==> src/rtl/fp2fix_conv.sv <==
// fp2fix_conv: IEEE-754 single -> signed fixed-point (OUT_W bits, FRAC_W fractional), saturating, NaN-flagged.
// Latency 3 cycles, throughput 1/cycle; all three stages advance together when !out_valid || out_ready.
// Backpressure: in_ready = advance; every stage holds while the output is stalled (no bubble collapsing).
//
// Ports:
//    clk, rst                 rising-edge clock, synchronous active-high reset
//    in_data/in_valid/in_ready    float input with valid/ready handshake
//    out_data/out_valid/out_ready fixed-point result with valid/ready handshake
//    out_sat, out_nan         result clipped to range (incl. +/-Inf) / input was NaN (data 0)
// Build option: define FP2FIX_RNE_EN for round-to-nearest-even; default rounds ties away from zero.
module fp2fix_conv #(
   parameter int OUT_W  = 16,
   parameter int FRAC_W = 8
) (
   input  logic             clk,
   input  logic             rst,
   input  logic [31:0]      in_data,
   input  logic             in_valid,
   output logic             in_ready,
   output logic [OUT_W-1:0] out_data,
   output logic             out_valid,
   input  logic             out_ready,
   output logic             out_sat,
   output logic             out_nan
);

   // k = e - 127 + FRAC_W - 23, folded into one constant offset
   localparam logic signed [9:0] K_OFF = 10'(FRAC_W - 150);
   // The significand's leading 1 lands at bit 23+k; it overflows OUT_W bits exactly when k >= OUT_W-23
   localparam logic signed [9:0] OVF_K = 10'(OUT_W - 23);
   localparam logic [OUT_W:0]    MAXP  = {2'b00, {(OUT_W-1){1'b1}}};
   localparam logic [OUT_W:0]    MINM  = {2'b01, {(OUT_W-1){1'b0}}};
   localparam logic [OUT_W-1:0]  MAX_POS = {1'b0, {(OUT_W-1){1'b1}}};
   localparam logic [OUT_W-1:0]  MIN_NEG = {1'b1, {(OUT_W-1){1'b0}}};

   logic adv;
   assign adv      = !out_valid || out_ready;
   assign in_ready = adv;

   // ---------------- stage 1: unpack / classify ----------------
   logic [7:0]        exp_c;
   logic [22:0]       mant_c;
   logic signed [9:0] k_c;

   assign exp_c  = in_data[30:23];
   assign mant_c = in_data[22:0];
   assign k_c    = $signed({2'b00, exp_c}) + K_OFF;

   logic              v1, s1, z1, inf1, nan1;
   logic [23:0]       sig1;
   logic signed [9:0] k1;

   always_ff @(posedge clk) begin
      if (rst) begin
         v1 <= 1'b0;
      end else if (adv) begin
         v1   <= in_valid;
         s1   <= in_data[31];
         z1   <= (exp_c == 8'd0);
         inf1 <= (exp_c == 8'hFF) && (mant_c == 23'd0);
         nan1 <= (exp_c == 8'hFF) && (mant_c != 23'd0);
         sig1 <= {1'b1, mant_c};
         k1   <= k_c;
      end
   end

   // ---------------- stage 2: shift ----------------
   logic [63:0]      lsh;
   logic [72:0]      rsh;
   logic [9:0]       nshift;
   logic             ovf_c, g_c, st_c;
   logic [OUT_W-1:0] mag_c;

   assign nshift = 10'(-k1);
   assign lsh    = {40'd0, sig1} << k1[5:0];
   // 40 zero bits below the significand capture guard and sticky for shifts up to 25
   assign rsh    = {9'd0, sig1, 40'd0} >> nshift[4:0];
   assign ovf_c  = (k1 >= OVF_K);

   always_comb begin
      mag_c = '0;
      g_c   = 1'b0;
      st_c  = 1'b0;
      if (!k1[9]) begin
         mag_c = lsh[OUT_W-1:0];
      end else if (nshift > 10'd25) begin
         // everything shifts below the guard position
         st_c = 1'b1;
      end else begin
         mag_c = rsh[40 +: OUT_W];
         g_c   = rsh[39];
         st_c  = |rsh[38:0];
      end
   end

   logic             unused_bits;
`ifdef FP2FIX_RNE_EN
   assign unused_bits = ^{lsh[63:OUT_W], rsh[72:40+OUT_W]};
`else
   assign unused_bits = ^{lsh[63:OUT_W], rsh[72:40+OUT_W], st_c};
`endif

   logic             v2, s2, z2, inf2, nan2, ovf2, g2;
   logic [OUT_W-1:0] mag2;
`ifdef FP2FIX_RNE_EN
   logic             st2;
`endif

   always_ff @(posedge clk) begin
      if (rst) begin
         v2 <= 1'b0;
      end else if (adv) begin
         v2   <= v1;
         s2   <= s1;
         z2   <= z1;
         inf2 <= inf1;
         nan2 <= nan1;
         ovf2 <= ovf_c;
         mag2 <= mag_c;
         g2   <= g_c;
`ifdef FP2FIX_RNE_EN
         st2  <= st_c;
`endif
      end
   end

   // ---------------- stage 3: round / saturate / sign ----------------
   logic             inc;
   logic [OUT_W:0]   sum;
   logic [OUT_W-1:0] res_d;
   logic             res_sat, res_nan;

`ifdef FP2FIX_RNE_EN
   assign inc = g2 && (st2 || mag2[0]);
`else
   assign inc = g2;
`endif
   assign sum = {1'b0, mag2} + (OUT_W+1)'(inc);

   always_comb begin
      res_d   = '0;
      res_sat = 1'b0;
      res_nan = 1'b0;
      if (nan2) begin
         res_nan = 1'b1;
      end else if (z2) begin
         // zero/denormal, either sign: result stays 0
         res_d = '0;
      end else if (inf2 || ovf2 || (!s2 && sum > MAXP) || (s2 && sum > MINM)) begin
         res_sat = 1'b1;
         res_d   = s2 ? MIN_NEG : MAX_POS;
      end else if (s2) begin
         res_d = -sum[OUT_W-1:0];
      end else begin
         res_d = sum[OUT_W-1:0];
      end
   end

   always_ff @(posedge clk) begin
      if (rst) begin
         out_valid <= 1'b0;
         out_data  <= '0;
         out_sat   <= 1'b0;
         out_nan   <= 1'b0;
      end else if (adv) begin
         out_valid <= v2;
         out_data  <= res_d;
         out_sat   <= res_sat;
         out_nan   <= res_nan;
      end
   end

endmodule

==> config.mk <==
export PLATFORM = asap7
export DESIGN_NAME = fp2fix_conv
export DESIGN_NICKNAME = d
export VERILOG_FILES = /design/src/rtl/fp2fix_conv.sv
export SDC_FILE = /design/constraint.sdc
export NUM_CORES = 1
export LEC_CHECK = 0
export BUFFER_PORTS_ARGS = -buffer_cell BUFx2_ASAP7_75t_R
export CAP_MARGIN = 20
export CORE_MARGIN = 1
export CORE_UTILIZATION = 55
export CORNER = BC
export CTS_CLUSTER_DIAMETER = 50
export DETAILED_ROUTE_END_ITERATION = 8
export HOLD_SLACK_MARGIN = 3.0
export PLACE_DENSITY = 0.83
export SKIP_CTS_REPAIR_TIMING = 1
export SYNTH_ARGS = -nofsm -noshare
export SYNTH_HDL_FRONTEND = slang
export SYNTH_SLANG_ARGS = --single-unit
export TNS_END_PERCENT = 50
==> constraint.sdc <==
# times in ps, capacitances in fF
create_clock -name clk -period 240 [get_ports clk]
set_input_delay 24 -clock clk [delete_from_list [all_inputs] [get_ports clk]]
set_output_delay 24 -clock clk [all_outputs]
set_load 1 [all_outputs]
==> results of run 1 <==
==> sequential cells by signal (all words and copies together), names as in the netlist, 9 cells and up <==
| name | count |
|---|---|
| mag2 | 16 |
| sig1 | 23 |
| out_data | 16 |
| k1 | 9 |
==> logic make-up (layout without fill, tap and decap cells) <==
group	Yosys count	after routing	synth area share (%)
xor+xnor	22	22	3.81
simple gates	274	274	27.3
flops	79	79	24.8
compound gates	288	290	35.3
buf+inv	125	267	8.62
fa+ha+maj	1	1	0.142
==> cells in the final DEF (no fill, tap or decap), types with 4 or more instances in the layout <==
| cell type | instances |
|---|---|
| BUFx4 | 9 |
| OR4x1 | 12 |
| AND2x2 | 35 |
| NOR3x1 | 5 |
| NOR2x1 | 26 |
| BUFx2 | 105 |
| OR3x1 | 40 |
| BUFx3 | 76 |
| BUFx4f | 4 |
| XOR2x2 | 8 |
| OR2x2 | 35 |
| DFFHQNx1 | 77 |
| OAI22x1 | 7 |
| AO32x1 | 8 |
| AO21x1 | 78 |
| OA33x2 | 4 |
| AO221x1 | 8 |
| AOI21x1 | 18 |
| OA21x2 | 50 |
| OAI21x1 | 13 |
| NAND3x1 | 4 |
| OA211x2 | 72 |
| INVx1 | 54 |
| AO22x1 | 8 |
| BUFx6f | 10 |
| AOI211x1 | 10 |
| AND3x1 | 48 |
| XNOR2x2 | 14 |
| NAND2x1 | 46 |
| AND4x1 | 5 |
==> through the flow <==
step                      TNS, ps  hold slack [ps]
after floorplan              -483             18.7
after global placement      -90.8             34.4
after detailed placement     -142             34.7
after CTS                   -91.8            -20.4
after global routing         -107             4.33
final                       -39.4             5.24
==> report_power, final <==
part	internal [W]	switching, W	total, W	leakage [nW]
Sequential	0.000563	0.0000509	0.000614	12.5
Clock	0.000222	0.000211	0.000433	2.03
Combinational	0.000513	0.000463	0.000977	58.5
==> layout make-up <==
class                      count  area share, %
multi-input combinational    587           56.8
sequential                    79           21.1
timing repair buffer         195           15.0
tap                           94           2.50
inverter                      56           2.28
clock buffer                  12           1.71
clock inverter                 4          0.613
==> worst paths after layout <==
| kind | end | cells past startpoint |
|---|---|---|
| worst max-delay path | out_data[1] | 8 |
| worst min-delay path | k1[1] | 4 |
| worst max register to register | out_data[1] | 8 |
| worst min register to register | z1 | 1 |
==> routing by layer <==
metal | GRT usage [%] | part of all wire (%) | vias to the layer above
M7 | 0 | 0 | -
M6 | 0 | 0 | 0
M1 | - | - | 3145
M5 | 3.05 | 3.1 | 0
M2 | 24.4 | 33 | 4427
M4 | 2.62 | 11 | 77
M3 | 23.5 | 52 | 684
==> critical path, cell delays in order (launching register included) <==
cell and delay (ps):
DFFHQNx1 40, OR4x1 31, OR3x2 31, OR4x1 34, BUFx3 17, AOI221x1 15
AO221x2 31, AND4x1 24, AO221x1 16
==> results by group, run 1 <==
Place
  • Placed cell area: 102 um^2
  • Placed insts: 954
  • Port bufs: 55
  • HPWL after DPL: 1660 um
  • Setup WS pre-CTS: -11.1 ps
  • GPL Wtd Cong: 0.627

Worst setup path
  • Startpoint types: register
  • Critical path peak fanout: 5
  • Critical path type: register to register
  • Req. time, crit path: 282 ps
  • CP Capture Type: register
  • Reg2Reg Setup Slack: -8 ps
  • Critical path arrival: 290 ps
  • Start of the worst register-to-register path: mag2[5]
  • Crit path from: mag2[5]

Floorplan
  • Core ar.: 164 um^2
  • Die Y: 15.0 um
  • Row count: 47
  • I/O pin cnt: 56
  • Starting Density: 56.6%
  • Die width: 15.0 um
  • Area of the die: 224 um^2

Clock tree
  • CTS tree: done
  • H-tree levels: 3
  • Clock sinks: 79
  • Clock Path Buffers: 2
  • Worst-path clk slew: 25 ps
  • Clock Latency Late Sink: 51 ps
  • Clock root cell: BUFx4
  • CTS buffer count: 9

Timing
  • Unrepaired setup endpoints after global routing: true
  • Relative slew slack: 81.5%
  • Count of final hold-check violations: 0
  • Post-layout min period: 248 ps
  • Setup WS post-layout: -7.66 ps
  • Worst-margin pin slew: 59.1 ps
  • Final Cycle Share: 103%
  • Max Clock Skew: 4.88 ps
  • Max Clk Rate: 4040 MHz
  • Setup violators final: 11
  • Slew Limit Fails: 0

GRT
  • Vias in the first global route: 7051
  • Grt total ovfl: 0
  • All-Layer GR Usage: 11.1%
  • Pin count of the biggest net entering global routing: 31
  • First-pass GRT wire length: 3300 um

Cells and area
  • Share of cells above drive strength 1: 49.0%
  • Final Non-Filler Cells: 1027
  • Finished Core Util: 66.8%
  • Area occupied by multi-input gates: 62.2 um^2
  • FILL cells: 749
  • # diodes: 0
  • Fin nets: 964
  • Storage cell area: 23.1 um^2
  • Design area: 109 um^2
  • Area delta synth->final: 18.0%

Pwr
  • Peak VDD IR: 7.22 mV
  • Total power: 0.00202 W
  • Pwr/cell area: 18500 nW/um^2
  • Static Leak: 73.1 nW

Yosys
  • Synth Warn #: 1
  • Top cells by count, synth: DFFHQNx1, AO21x1, OA211x2
  • Cell area after synthesis: 92.7 um^2
  • Cell with the most instances after synthesis: DFFHQNx1
  • Sequential share of the synthesized area: 24.8%
  • Mapped Avg Cell Area: 0.118 um^2
  • #FFs+latches synth: 79
  • Synth area leader: DFFHQNx1
  • Mapped Cells: 789
  • Yosys top cell area share: 24.8%
  • Top FF cell, synth: DFFHQNx1
  • Post-synth ARST share: 0%
  • Syn Nets: 825
  • Post-synth cell types: 46
  • Synth area leaders: DFFHQNx1, OA211x2, AO21x1

Run status
  • Status: complete, but fails checks
  • Violated checks: setup timing

Route
  • Vias/cell: 8.11
  • Initial detailed-routing violation count: 357
  • DRC viols: 0
  • Drt wl/cell: 2.18 um
  • M3 routed WL: 1170 um
  • 1st-pass router iterations: 4
  • M2 wire length: 746 um
  • Final wirelength: 2240 um
  • Final ANT Viol Nets: 0
  • M4 Wirelength: 253 um
  • Vias: 8333

Hold path
  • Worst hold path type: primary input to register
  • Hold Path Origin: in_data[24]

Job
  • Number of max-cap violations: 0
Note: power is estimated with default switching activity, not from simulation.
==> run 2, diff against run 1 <==
--- a/config.mk
+++ b/config.mk
@@ -12,7 +12,7 @@
 export CORNER = BC
 export CTS_CLUSTER_DIAMETER = 50
 export DETAILED_ROUTE_END_ITERATION = 8
-export HOLD_SLACK_MARGIN = 3.0
+export HOLD_SLACK_MARGIN = 6.0
 export PLACE_DENSITY = 0.83
 export SKIP_CTS_REPAIR_TIMING = 1
 export SYNTH_ARGS = -nofsm -noshare
==> run 2 against run 1 <==
Against the previous run: the flow still finishes with violations (setup timing); sequential power is essentially flat; non-clock buffer count up 11; power is 0.31% higher; die area unchanged.
==> results by group, run 2 (synthesized netlist as in run 1, its figures left out) <==
Run status
  • Status: complete, but fails checks
  • Violated checks: setup timing

Clock tree
  • Worst-path clk slew: 21 ps
  • Clock Latency Late Sink: 51 ps
  • CTS buffer count: 9
  • H-tree levels: 3
  • Clock sinks: 79
  • CTS tree: done
  • Clock root cell: BUFx4
  • Clock Path Buffers: 2

Route
  • Final ANT Viol Nets: 0
  • Initial detailed-routing violation count: 276
  • 1st-pass router iterations: 4
  • Vias/cell: 8.04
  • Drt wl/cell: 2.18 um
  • DRC viols: 0
  • Vias: 8342
  • Final wirelength: 2260 um

Timing
  • Setup_tns: -46.4 ps
  • Setup violators final: 15
  • Post-layout min period: 248 ps
  • Max Clk Rate: 4040 MHz
  • Hold WS: 7.43 ps
  • Slew Limit Fails: 0
  • Unrepaired setup endpoints after global routing: true
  • Worst-margin pin slew: 59.3 ps
  • Relative slew slack: 81.5%
  • Max Clock Skew: 4.89 ps
  • Count of final hold-check violations: 0
  • Final Cycle Share: 103%
  • Setup WS post-layout: -7.72 ps

GRT
  • Vias in the first global route: 7051
  • First-pass GRT wire length: 3300 um
  • Grt total ovfl: 0
  • Pin count of the biggest net entering global routing: 31
  • All-Layer GR Usage: 11.1%

Cells and area
  • Fin nets: 975
  • Share of cells above drive strength 1: 49.6%
  • Most frequent cells in the layout: BUFx2, AO21x1, DFFHQNx1, BUFx3, OA211x2
  • # diodes: 0
  • Commonest non-fill, non-tap cell in the layout: BUFx2
  • Biggest register: sig1
  • Final Non-Filler Cells: 1038
  • Max FFs per register: 23
  • Area delta synth->final: 18.9%
  • Top flop regs: sig1 (23), mag2 (16), out_data (16)

Place
  • GPL Wtd Cong: 0.627
  • Port bufs: 55
  • HPWL after DPL: 1660 um
  • Placed insts: 954

Worst setup path
  • Critical path peak fanout: 5
  • R2R depth: 8
  • Crit path from: mag2[5]
  • CP Capture Point: out_data[1]
  • Startpoint types: register
  • Critical path arrival: 290 ps
  • Reg2Reg Setup Slack: -8 ps
  • Critical path type: register to register
  • CP Capture Type: register
  • Start of the worst register-to-register path: mag2[5]
  • Req. time, crit path: 282 ps
  • Worst R2R End: out_data[1]

Pwr
  • Static Leak: 73.5 nW
  • Peak VDD IR: 5.61 mV
  • Pwr/cell area: 18400 nW/um^2

Floorplan
  • Die width: 15.0 um
  • Starting Density: 56.6%
  • I/O pin cnt: 56
  • Core ar.: 164 um^2
  • Row count: 47
  • Die Y: 15.0 um
  • Area of the die: 224 um^2

Hold path
  • Worst hold path type: primary input to register
  • Hold path depth: 4

Job
  • Number of max-cap violations: 0
## run 2: cell count changes in the layout (fill, tap and decap cells not counted), sizes merged
cell / previous run / this run
BUF: 207 / 218
## run 2: cell type report
cell class / instances / area, um^2
Timing Repair Buffer: 206 / 17.2
Tap cell: 94 / 2.74
Clock buffer: 12 / 1.87
Fill cell: 742 / 53.6
Inverter: 56 / 2.49
Sequential cell: 79 / 23.1
Clock inverter: 4 / 0.671
Multi-Input combinational cell: 587 / 62.2
## run 2: metrics by stage
step / total power [W] / worst slack, ps / utilization (%) / cell area [um^2]
after CTS: 0.00197 / -6.41 / 63.8 / 104
after detailed placement: 0.00156 / -11.1 / 62.2 / 102
final: 0.00203 / -7.72 / 67.3 / 110
after global placement: 0.00154 / -8.35 / 62.2 / 102
after floorplan: 0.00139 / -34.8 / - / 92.8
after global routing: 0.00207 / -10.7 / 67.3 / 110
## run 2: worst min path at each step
stage	from	to	slack, ps
detailed placement	z1	z1	35
floorplan	rst	out_valid	19
global placement	z1	z1	34
finish	in_data[7]	sig1[7]	7
CTS	rst	out_valid	-20
global route	in_data[7]	sig1[7]	5
## run 2: critical path, cell delays in order (launching register included)
cell      delay [ps]
DFFHQNx1          40
OR4x1             31
OR3x2             31
OR4x1             33
BUFx3             17
AOI221x1          15
AO221x2           31
AND4x1            24
AO221x1           16
## run 2: power by group
part / switching (W) / internal (W)
registers: 0.0000512 / 0.000563
clock network: 0.000211 / 0.000221
logic: 0.000466 / 0.000516
total: 0.000729 / 0.00130
## run 2: routing by layer
metal,global-route usage (%),up-vias,wire length (um)
M6,0,0,0
M7,0,-,0
M2,24.4,4454,756
M1,-,3167,-
M5,3.05,0,67
M3,23.5,655,1190
M4,2.62,66,246
